===== config.mk =====
export PLATFORM = ihp-sg13g2
export DESIGN_NAME = ysyx23060136_ifu_fetch_gen
export DESIGN_NICKNAME = d
export VERILOG_FILES = /design/src/rtl/ysyx23060136_ifu_fetch_gen.sv
export SDC_FILE = /design/constraint.sdc
export NUM_CORES = 1
export LEC_CHECK = 0
export BUFFER_PORTS_ARGS = -buffer_cell sg13g2_buf_1
export CAP_MARGIN = 20
export CORE_ASPECT_RATIO = 1.75
export CORE_UTILIZATION = 50
export DETAILED_ROUTE_END_ITERATION = 10
export PLACE_DENSITY_LB_ADDON = 0.12
export SETUP_SLACK_MARGIN = 0.2
export SLEW_MARGIN = 0
export SYNTH_ARGS = -nofsm -noshare
export SYNTH_HDL_FRONTEND = slang
export SYNTH_SLANG_ARGS = --single-unit

===== constraint.sdc =====
create_clock -name clk -period 3.24 [get_ports clk]
set_input_delay 0.648 -clock clk [delete_from_list [all_inputs] [get_ports clk]]
set_output_delay 0.648 -clock clk [all_outputs]
set_load 0.01 [all_outputs]

===== src/rtl/ysyx23060136_ifu_fetch_gen.sv =====
// ysyx23060136_ifu_fetch_gen: IFU1 front end.
// Owns the fetch PC and keeps at most one imem read in flight. Each returned
// word is placed in the output slot feeding the IFU1->IFU2 register. Branch
// redirects retarget fetch, and any response still in flight from before the
// redirect is discarded when it arrives.
module ysyx23060136_ifu_fetch_gen #(
    parameter int unsigned       BITS_W  = 32,
    parameter logic [BITS_W-1:0] PC_RST  = BITS_W'(32'h8000_0000),
    parameter int unsigned       PC_STEP = 4
) (
    input  logic              clk,
    input  logic              rst_n,
    input  logic              BRANCH_flushIF,
    input  logic [BITS_W-1:0] BRANCH_target,
    input  logic              FORWARD_stallIF,
    output logic              imem_req_valid,
    output logic [BITS_W-1:0] imem_req_addr,
    input  logic              imem_req_ready,
    input  logic              imem_resp_valid,
    input  logic [31:0]       imem_resp_data,
    input  logic              imem_resp_err,
    output logic [BITS_W-1:0] IFU1_pc,
    output logic [31:0]       IFU1_inst,
    output logic              IFU1_valid,
    output logic              IFU1_err
);

    localparam int unsigned       INST_W = 32;
    localparam logic [BITS_W-1:0] STEP   = BITS_W'(PC_STEP);

    localparam logic [1:0] ST_IDLE = 2'd0;
    localparam logic [1:0] ST_REQ  = 2'd1;
    localparam logic [1:0] ST_WAIT = 2'd2;
    localparam logic [1:0] ST_HALT = 2'd3;

    logic [1:0]        state_q;
    logic [1:0]        state_d;
    logic [BITS_W-1:0] fetch_pc_q;
    logic [BITS_W-1:0] fetch_pc_d;
    logic              kill_q;
    logic              kill_d;

    logic              req_valid_d;
    logic [BITS_W-1:0] req_addr_d;
    logic              slot_valid_d;
    logic              slot_err_d;
    logic [BITS_W-1:0] slot_pc_d;
    logic [INST_W-1:0] slot_inst_d;

    logic              redir;
    logic              consume;
    logic              req_hs;
    logic              inflight_after;

    // Pipeline events for this cycle; a flush under stall is not a redirect.
    assign redir   = BRANCH_flushIF & ~FORWARD_stallIF;
    assign consume = IFU1_valid & ~FORWARD_stallIF;
    assign req_hs  = imem_req_valid & imem_req_ready;

    // A read is still outstanding after this cycle if we are waiting without a
    // response, or a request is currently presented (handshaked now or later).
    assign inflight_after = ((state_q == ST_WAIT) && !imem_resp_valid) ||
                            ((state_q == ST_REQ) && imem_req_valid);

    // Next-state, fetch PC, kill flag, output slot and request register values.
    always_comb begin
        state_d      = state_q;
        fetch_pc_d   = fetch_pc_q;
        kill_d       = kill_q;
        slot_valid_d = IFU1_valid;
        slot_err_d   = IFU1_err;
        slot_pc_d    = IFU1_pc;
        slot_inst_d  = IFU1_inst;
        req_valid_d  = 1'b0;
        req_addr_d   = imem_req_addr;

        if (consume) begin
            slot_valid_d = 1'b0;
            slot_err_d   = 1'b0;
        end

        case (state_q)
            ST_IDLE: state_d = ST_REQ;
            ST_REQ: begin
                if (req_hs) begin
                    state_d = ST_WAIT;
                    // A killed request was issued at the old PC; fetch_pc already holds the target.
                    if (!kill_q) begin
                        fetch_pc_d = fetch_pc_q + STEP;
                    end
                end
            end
            ST_WAIT: begin
                if (imem_resp_valid) begin
                    state_d = ST_REQ;
                    if (kill_q) begin
                        kill_d = 1'b0;
                    end else begin
                        slot_valid_d = 1'b1;
                        slot_err_d   = imem_resp_err;
                        slot_pc_d    = imem_req_addr;
                        slot_inst_d  = imem_resp_data;
                        if (imem_resp_err) begin
                            state_d = ST_HALT;
                        end
                    end
                end
            end
            ST_HALT: state_d = ST_HALT;
            default: state_d = ST_IDLE;
        endcase

        // Redirect overrides everything: retarget, empty the slot, mark stale reads.
        if (redir) begin
            fetch_pc_d   = BRANCH_target;
            slot_valid_d = 1'b0;
            slot_err_d   = 1'b0;
            kill_d       = inflight_after;
            if (((state_q == ST_WAIT) && !imem_resp_valid) ||
                ((state_q == ST_REQ) && req_hs)) begin
                state_d = ST_WAIT;
            end else begin
                state_d = ST_REQ;
            end
        end

        // Request only into an empty slot so a returning word always has room.
        req_valid_d = (state_d == ST_REQ) && !slot_valid_d;
        // Address is latched when a new request is raised and held until handshake.
        if (req_valid_d && !(imem_req_valid && !req_hs)) begin
            req_addr_d = fetch_pc_d;
        end
    end

    // State and output registers.
    always_ff @(posedge clk or negedge rst_n) begin
        if (!rst_n) begin
            state_q        <= ST_IDLE;
            fetch_pc_q     <= PC_RST;
            kill_q         <= 1'b0;
            imem_req_valid <= 1'b0;
            imem_req_addr  <= PC_RST;
            IFU1_pc        <= PC_RST;
            IFU1_inst      <= '0;
            IFU1_valid     <= 1'b0;
            IFU1_err       <= 1'b0;
        end else begin
            state_q        <= state_d;
            fetch_pc_q     <= fetch_pc_d;
            kill_q         <= kill_d;
            imem_req_valid <= req_valid_d;
            imem_req_addr  <= req_addr_d;
            IFU1_pc        <= slot_pc_d;
            IFU1_inst      <= slot_inst_d;
            IFU1_valid     <= slot_valid_d;
            IFU1_err       <= slot_err_d;
        end
    end

endmodule


---- Word level (Yosys, flattened, before mapping) ----
Index checks and enable logic that the tools add are counted.
word-level totals
  register bits ........................... 134
  bits of input ports ..................... 71
  word-level logic and storage cells ...... 60
operators by class
  add/subtract/negate cells ............... 1
  equality and inequality tests ........... 4
  multiplexer cells ....................... 24
  bitwise gates (word level) .............. 5
  reductions and logical operators ........ 17
operators by type and width
  kind                   count
  $mux 32                4
  $add 32x3->32 const B  1
  $mux 1                 13
  $mux 2                 6
  $pmux 2 s4             1
  $logic_and 1x1->1      6
  $eq 2x1->1 const B     2
  $eq 2x2->1 const B     2
  $logic_not 1->1        4
  $reduce_bool 2->1      2
  $and 1x1->1            3
  $reduce_and 3->1       1
  $logic_not 2->1        1
  $logic_or 1x1->1       2
  $not 1->1              2
  $reduce_and 2->1       1

---- Depth between registers and ports, before layout ----
Gate-level depths: netlist of the first run.
  depth in word-level cells ............... 10
  gate-level depth with buffers ........... 8
  gate-level depth less buffers ........... 6

---- Worst setup path before layout of the first run ----
Ideal clock, no wire load.
  kind .................................... input-to-reg
  start point ............................. in imem_req_ready
  end point ............................... reg imem_req_addr[26]
  arrival time ............................ 1.548 ns
  data required time ...................... 3.122 ns
  path slack .............................. 1.574 ns
  stages .................................. 7
  buffers on the path ..................... 1
  path through ............................ nand3b_1 > buf_4 > nor4_2 > nand4_1 > xor2_1 > a21oi_2 > mux2_1
on the way
  elaborated cells on any way between the ends .. 16
  classes of those cells .................. 1 x eq/ne; 7 x mux; 1 x bitwise; 7 x reduce/logical
RTL lines
  what                  line  source
  from (decl)           18    input logic imem_req_ready,
  $and 1x1->1           58    assign req_hs = imem_req_valid & imem_req_ready;
  $mux 32               85    if (req_hs) begin
  $mux 32               82    case (state_q)
  $mux 32               114   if (redir) begin
  via fetch_pc_d[26]    39    logic [BITS_W-1:0] fetch_pc_d;
  to (signal assigned)  152   imem_req_addr <= req_addr_d;
  to (decl)             17    output logic [BITS_W-1:0] imem_req_addr,
The timed path passes the listed nets, and every way through them passes these cells.
A chain may end at the register's enable or synchronous reset.

---- Worst setup path after layout of the first run ----
  start point ............................. in imem_resp_valid
  end point ............................... reg IFU1_inst[15]
on the way
  word-level cells in the longest chain between the ends .. 1
RTL lines
  what                               line  source
  from (decl)                        19    input logic imem_resp_valid,
  $reduce_and 3->1 (no source line)  -
  to (signal assigned)               154   IFU1_inst <= slot_inst_d;
  to (decl)                          23    output logic [31:0] IFU1_inst,
No other way between the ends.

==> metrics.md, run 1 <==
| Metric | Value |
|---|---|
| Core box area | just over 20000 µm² |
| Req. time, crit path | approximately 3500 ps |
| Hold Path End | IFU1_pc[17] |
| Worst rel slew slack | 0.831 |
| Post-DP HPWL | 16300 µm |
| Number of max-cap violations | 0 |
| Worst-path clk slew | 20 ps |
| CP Capture Type | register |
| Max-slew violations | 0 |
| Syn Std Cell Area | ~10000 µm² |
| Die Ht | 226 µm |
| Critical path class | in2reg |
| Hold Path Class | reg2reg |
| Seq/Total Area, Yosys | 0.628 |
| # DRC | 0 |
| Unrepaired setup endpoints after global routing | no |
| Net Sw Power | 1440 µW |
| Synthesized Nets | 502 |
| Power Dens Cells | roughly 500 nW/µm² |
| Metal3 wire len | about 9000 µm |
| Status | complete, but fails checks |
| IO Pins | between 150 and 200 |
| Max-fanout violation count | 1 |
| Reg2reg start | state_q[1] |
| Clock Path Buffers | 3 |
| Failing checks | max-fanout violations |
| Worst-path maximum fanout | 8 |
| Yosys reg bits | 134 |
| Ant. Diodes | 0 |
| Distinct cells, synth | 31 |
| Vias per cell | 5.96 |
| Die ar. | roughly 33000 µm² |
| Reg2Reg Setup Slack | between 1000 and 1500 ps |
| Initial antenna violation count | 0 |
| CP startpoint kind | input pin |
| Tmin final | between 2000 and 2500 ps |
| Gp weighted congestion | about 0.57 |
| Clock root buffer master | buf_8 |
| Cts hold-fix bufs | 0 |
| Metal2 WL | ~12000 µm |
| WL per Instance | approximately 31 µm |
| Peak VDD IR | around 5.5 mV |
| Post-CTS setup buffers | 0 |
| Final hold violations | 0 |
| # port buffers | 169 |
| Initial drt markers | approximately 180 |
| Yosys Warn Count | 1 |
| Final Non-Filler Cells | around 680 |
| Dpl cells | about 620 |
| WL final | ~21000 µm |
| Vias in the first global route | 4525 |
| Std-Cell Rows | 50 |
| Worst-Skew Late Latency | 370 ps |
| N_taps | 0 |
| Tot GR Track Use | 0.0892 |
| Die W | about 140 µm |
| Sequential share of power | 0.506 |
| Combinational power share | 0.185 |
| Max H-tree Level | 5 |
| Sw frac | 0.215 |
| Hold path start | IFU1_pc[17] |
| Initial core utilization | 0.507 |
| Final nets | ~750 |
| Largest net degree at the start of global routing | 17 |
| Clock Power Share | 0.308 |
| Mapped Cells | 431 |
| Syn Area/Cell | about 24 µm² |
| Drt pass-1 iters | 4 |
| DR vias | ~4000 |
| Sink Count | between 100 and 150 |
| Wire length on Metal4 | roughly 400 µm |
| # resized after CTS | 0 |
| Hold depth | 1 |
| Worst path arrival time | roughly 2400 ps |
| Clock Skew | ~12 ps |
| DP Worst Slack | around 730 ps |
| Fmax | 471 MHz |
| CTS Buf Count | a little under 50 |
| Hold_ws | about 310 ps |
| Setup TNS | 0 ps |
| Proportion of layout cells with a drive suffix above 1 | 0.0943 |
| Final setup fails | 0 |
| Leak | 0.555 µW |
| Antenna-violating nets left | 0 |
| First-pass GRT wire length | 32400 µm |
| Layout area overhead | 27.3% |
| GRT Residual Overflow | 0 |
| Setup ws final | 1120 ps |
| Tcrit/Tclk final | 0.656 |
| Worst slew pin tran | about 420 ps |
| R2R cell count | 7 |
| Int Pwr | roughly 5200 µW |
| R2R Path End | IFU1_inst[15] |
| CTS tree | built |
==> critical path, stage by stage <==
cell and delay [ps]:
buf_1 70, nand3b_1 130, nor2_1 350, buf_1 270, buf_1 200, buf_1 230, buf_1 250, mux2_1 210
==> cell type report <==
cell class	instances	area, µm²
fillers	978	7300
flip-flops and latches	134	6560
multi-input cells	270	3610
repair buffers	214	1550
clock buffers	49	1500
clock inverters	6	32.7
inverters	6	32.7
==> placed cells by master (no fill, tap or decap) <==
cell type,netlist,layout
nor2b_1,3,3
a21oi_1,20,20
buf_16,0,16
nand2b_2,1,1
nand2b_1,3,3
inv_1,6,12
nand3_1,12,12
or4_1,1,1
xor2_1,21,21
nand2_1,14,14
nor2_2,1,1
nor4_2,2,2
buf_8,4,33
a21oi_2,8,8
and4_1,2,2
buf_1,9,214
dfrbpq_1,134,134
xnor2_1,8,8
nand4_1,15,15
nor3_1,1,1
mux2_1,98,98
nor3_2,3,3
nor2_1,27,27
and3_1,5,5
a221oi_1,1,1
o21ai_1,10,10
or2_1,1,1
and2_1,6,6
nor4_1,4,4
nand3b_1,3,3
==> worst max-delay path by stage <==
stage                          startpoint                end  slack [ps]  cells after the start
final                     imem_resp_valid      IFU1_inst[15]        1120                      8
after global routing      imem_resp_valid      IFU1_inst[15]        1000                      8
after global placement    imem_resp_valid      IFU1_inst[28]         840                      8
after floorplan            imem_req_ready  imem_req_addr[26]        1570                      7
after detailed placement  imem_resp_valid      IFU1_inst[15]         730                      8
after CTS                 imem_resp_valid      IFU1_inst[15]        1120                      8
==> state kept, by name (all words and copies together) (netlist names) <==
name	cells
IFU1_err	1
IFU1_inst	32
state_q	2
IFU1_valid	1
IFU1_pc	32
imem_req_valid	1
kill_q	1
imem_req_addr	32
fetch_pc_q	32
==> metal layers <==
layer,vias up,part of all wire,track usage
Metal1,2130,-,-
Metal2,1861,0.55,0.236
Metal3,59,0.43,0.132
Metal4,0,0.019,0.00269
Metal5,-,0,0
==> cells by family (layout without fill, tap and decap cells) <==
group,Yosys count,after routing,share of synthesized area
flip-flops,134,134,0.628
AND/OR/NAND/NOR,104,104,0.0961
multiplexers,98,98,0.170
AO/OA/AOI/OAI,39,39,0.0386
XOR/XNOR,29,29,0.0403
buffers and inverters,27,275,0.0264
==> power groups by stage <==
stage / logic (µW) / clock network (µW) / registers (µW)
6_report: 1240 / 2060 / 3380
5_1_grt: 1370 / 2160 / 3440
4_1_cts: 1270 / 2070 / 3390
3_5_place_dp: 1270 / 0 / 3400
3_3_place_gp: 1250 / 0 / 3390
2_1_floorplan: 695 / 0 / 3450
==> stage by stage <==
stage	instance area, µm²	util	total power, µW
6_report	13300	0.645	6680
5_1_grt	13300	0.645	6970
4_1_cts	13300	0.645	6740
3_5_place_dp	11800	0.571	4660
3_3_place_gp	11800	0.571	4630
2_1_floorplan	10400	-	4150
==> Yosys cell counts <==
cell type,instances,area share
a21oi_1,20,0.017
nor2b_1,3,0.0026
dfrbpq_1,134,0.63
a21oi_2,8,0.011
or4_1,1,0.0014
nor4_2,2,0.0042
buf_4,2,0.0028
and4_1,2,0.0028
nand3b_1,3,0.0036
nand3_1,12,0.010
and2_1,6,0.0052
buf_8,4,0.0090
nor3_1,1,0.00087
buf_1,9,0.0063
nand4_1,15,0.016
buf_2,6,0.0052
nand2b_1,3,0.0026
or2_1,1,0.00087
nand2b_2,1,0.0014
xor2_1,21,0.029
nor4_1,4,0.0042
nor2_2,1,0.0010
nor2_1,27,0.019
o21ai_1,10,0.0087
xnor2_1,8,0.011
and3_1,5,0.0061
mux2_1,98,0.17
nand2_1,14,0.0097
nor3_2,3,0.0047
inv_1,6,0.0031
a221oi_1,1,0.0014
Power figures use the tool's default switching activity.
==> inputs of run 2 (changes only) <==
--- a/config.mk
+++ b/config.mk
@@ -5,10 +5,11 @@
 export SDC_FILE = /design/constraint.sdc
 export NUM_CORES = 1
 export LEC_CHECK = 0
+export ABC_AREA = 1
 export BUFFER_PORTS_ARGS = -buffer_cell sg13g2_buf_1
 export CAP_MARGIN = 20
 export CORE_ASPECT_RATIO = 1.75
-export CORE_UTILIZATION = 50
+export CORE_UTILIZATION = 48
 export DETAILED_ROUTE_END_ITERATION = 10
 export PLACE_DENSITY_LB_ADDON = 0.12
 export SETUP_SLACK_MARGIN = 0.2
==> constraint.sdc (replaced) <==
create_clock -name clk -period 1.7 [get_ports clk]
set_input_delay 0.34 -clock clk [delete_from_list [all_inputs] [get_ports clk]]
set_output_delay 0.34 -clock clk [all_outputs]
set_load 0.01 [all_outputs]
==> run 2 against run 1 <==
Against the previous run:
- the run still ends with max-fanout violations unresolved
- routed wire length rose by 6.6%
- critical path depth is 5 higher
- sequential cell count did not move
- die area rose by 4.1%
- final cell count is 29% higher
- count of clock-buffer cells in the layout unchanged
- core utilization grew 1.8 points
- power grew 95%
- area after synthesis grew 0.96%
- synthesized cell count grew 28%
- final area rose by 7.2%
- via count is 20% higher
- critical endpoint is now imem_req_addr[18]
- largest power group unchanged
==> metrics.md, run 2 <==
| Metric | Value |
|---|---|
| Status | complete, but fails checks |
| Failing checks | max-fanout violations |
| Setup ws final | 113 ps (-1000 ps) |
| Top_reg_cell synth | dfrbpq_1 |
| Worst-path clk slew | 30 ps (about the same) |
| Post-synth top area share | 0.623 (-0.00594) |
| Post-route cell area | 14200 µm² (+7.2%) |
| Crit path from | state_q[0] |
| Most common cell after layout, fill and taps aside | buf_1 |
| Final setup fails | 0 (unchanged) |
| Fill count | 1044 (+6.7%) |
| Area fraction in compound gates after synthesis | 0.0771 (+0.0385) |
| Setup crit end | imem_req_addr[18] |
| Worst path arrival time | 1820 ps (-550 ps) |
| CTS Buf Count | 49 (unchanged) |
| Layout area overhead | 35.1% |
| Yosys Warn Count | 1 (unchanged) |
| Tcrit/Tclk final | 0.934 |
| WL final | 22400 µm (+6.6%) |
| Vias in the first global route | 5080 (+12%) |
| CP Capture Type | register |
| Initial drt markers | 177 (-2.7%) |
| Largest net degree at the start of global routing | 17 (unchanged) |
| Syn Area/Cell | 19.1 µm² (-21%) |
| Metal2 WL | 11600 µm (-0.47%) |
| Gp weighted congestion | 0.521 (-9.2%) |
| Cts hold-fix bufs | 0 (unchanged) |
| Clock Path Buffers | 3 (unchanged) |
| Proportion of layout cells with a drive suffix above 1 | 0.149 (+0.0543) |
| Metal4 GRT Util | 0.00450 (+0.00181) |
| Synth top area cells | dfrbpq_1 62%, mux2_1 7.6%, nor2_1 4.2%, nand2_1 4.1%, a21oi_1 4.0% |
| Area of the multi-input gates | 3580 µm² (-0.81%) |
| First-pass GRT wire length | 34400 µm (+6.0%) |
| Max H-tree Level | 5 (unchanged) |
| Drt pass-1 iters | 4 (unchanged) |
| Leak | 0.554 µW (-0.31%) |
| Core box area | 21500 µm² (+4.2%) |
| Max-fanout violation count | 1 (unchanged) |
| Mux share of post-synthesis cell area | 0.0757 (-0.0945) |
| Final hold violations | 0 (unchanged) |
| Req. time, crit path | 1930 ps (-1550 ps) |
| Worst-Skew Late Latency | 360 ps (about the same) |
| # DRC | 0 (unchanged) |
| Fmax | 630 MHz |
| Sink Count | 134 (unchanged) |
| Reg2Reg Setup Slack | 110 ps (-1120 ps) |
| Hold path start | imem_resp_err |
| Ant. Diodes | 0 (unchanged) |
| Hold Path Class | in2reg |
| Post-DP HPWL | 17000 µm (+4.8%) |
| Vias per cell | 5.57 (-6.7%) |
| Wire length on Metal4 | 957 µm (+140%) |
| Worst-path maximum fanout | 3 (-5) |
| IO Pins | 170 (unchanged) |
| R2R cell count | 13 (+6) |
| Worst rel slew slack | 0.898 (+0.0665) |
| Reg2reg start | state_q[0] |
| Std-Cell Rows | 51 (+2.0%) |
| Xor/xnor cell area share of the yosys netlist | 0.0275 (-0.0128) |
| Yosys reg bits | 134 (unchanged) |
| WL per Instance | 25.6 µm (-17%) |
| Final nets | 942 (+26%) |
| Hold_ws | 167 ps (-146 ps) |
| Power Dens Cells | 913 nW/µm² (+82%) |
| Initial antenna violation count | 0 (unchanged) |
| Tot GR Track Use | 0.0892 (about the same) |
| DP Worst Slack | -150 ps (-880 ps) |
| Peak VDD IR | 10.9 mV (+100%) |
| CTS tree | built |
| Most frequent cell after synthesis | dfrbpq_1 |
| DR vias | 4871 (+20%) |
| Synthesized Nets | 624 (+24%) |
| Clock Skew | 6.53 ps (-5.29 ps) |
| Synth cell count leaders | 134 x dfrbpq_1, 61 x nor2_1, 59 x nand2_1 |
| R2R Path End | imem_req_addr[18] |
| Syn Std Cell Area | 10500 µm² (+0.96%) |
| Largest family of logic cells by synthesized area | simple AND/OR/NAND/NOR gates |
| Initial core utilization | 0.491 (-0.0160) |
| Dpl cell area | 12200 µm² (+3.8%) |
| Die Ht | 231 µm (+2.2%) |
| CP startpoint kind | register |
| Largest area contributor in the netlist | dfrbpq_1 |
| GRT Residual Overflow | 0 (unchanged) |
| Number of max-cap violations | 0 (unchanged) |
| Clock root buffer master | buf_8 |
| Tmin final | 1590 ps |
| Seq/Total Area, Yosys | 0.623 (-0.00594) |
| Distinct cells, synth | 26 (-16%) |
| Gr busiest metal | Metal2 |
| Mapped Cells | 553 (+28%) |
| Setup TNS | 0 ps (unchanged) |
| Metal3 wire len | 9880 µm (+9.7%) |
| Max-slew violations | 0 (unchanged) |
| Register area | 6570 µm² (about the same) |
| Die W | 147 µm (+1.9%) |
| # port buffers | 169 (unchanged) |
| Antenna-violating nets left | 0 (unchanged) |
| Metal3 Use GR | 0.137 (+0.00556) |
| Die ar. | 34000 µm² (+4.1%) |
| N_taps | 0 (unchanged) |
| Commonest non-fill, non-tap cells in the layout | 268 x buf_1, 132 x dfrbpq_1, 63 x inv_1, 57 x nor2_1, 46 x nand2_1 |
| Worst slew pin tran | 256 ps (-167 ps) |
| Metal2 GRT Util | 0.224 (-0.0119) |
| Simple-gate share of the synthesized area | 0.142 (+0.0464) |
| Unrepaired setup endpoints after global routing | yes |
| Critical path class | reg2reg |
## run 2: worst min-delay path by stage
stage,end,slack [ps],cells past startpoint
2_1_floorplan,IFU1_pc[31],280,2
3_3_place_gp,IFU1_pc[19],290,2
3_5_place_dp,IFU1_pc[3],290,2
4_1_cts,IFU1_inst[3],140,2
5_1_grt,IFU1_inst[26],140,2
6_report,IFU1_err,170,3
## run 2: layout make-up
cell class / instances / share of cell area
clock buffer: 49 / 0.106
timing repair buffer: 291 / 0.156
multi-input combinational: 334 / 0.251
sequential: 134 / 0.461
clock inverter: 6 / 0.00229
inverter: 61 / 0.0246
## run 2: kinds of logic (layout without fill, tap and decap cells)
kind of cell    Yosys count  count (layout)
xor+xnor                 20              20
mux                      44              44
simple gates            182             182
compound gates           88              88
buf+inv                  85             407
flops                   134             134
## run 2: stage by stage
| step | utilization | cells | total power, µW |
|---|---|---|---|
| after floorplan | - | 553 | 7780 |
| after global placement | 0.568 | 777 | 8930 |
| after detailed placement | 0.568 | 777 | 9000 |
| after CTS | 0.651 | 860 | 13000 |
| after global routing | 0.664 | 875 | 13700 |
| final | 0.664 | 875 | 13000 |
## run 2: report_power, final
group | switching, µW | total [µW] | internal, µW
clock | 1120 | 3910 | 2790
sequential | 436 | 6430 | 5990
combinational | 1470 | 2670 | 1190
total | 3030 | 13000 | 9980
## run 2: critical path: stages, from the launching register on
cell and delay [ps]:
dfrbpq_2 200, nand2_2 50, nor3_2 140, nand4_1 170
nor3_2 130, nand3_1 150, nor2_2 110, nand2_2 80
nor2_2 70, buf_2 80, xnor2_1 60, a21oi_1 100
nand2_1 70, o21ai_1 40
## run 2: what timing repair did
action / CTS / global route
endpoints found under the setup margin: 25 / 50
pin swaps: 5 / 16
hold endpoints to repair: 0 / 0
gates resized for setup: 10 / 38
setup buffers: 28 / 15
## run 2: per-layer routing
metal,part of all wire,vias to the layer above
Metal5,0,-
Metal4,0.043,0
Metal3,0.44,114
Metal2,0.52,2194
Metal1,-,2563
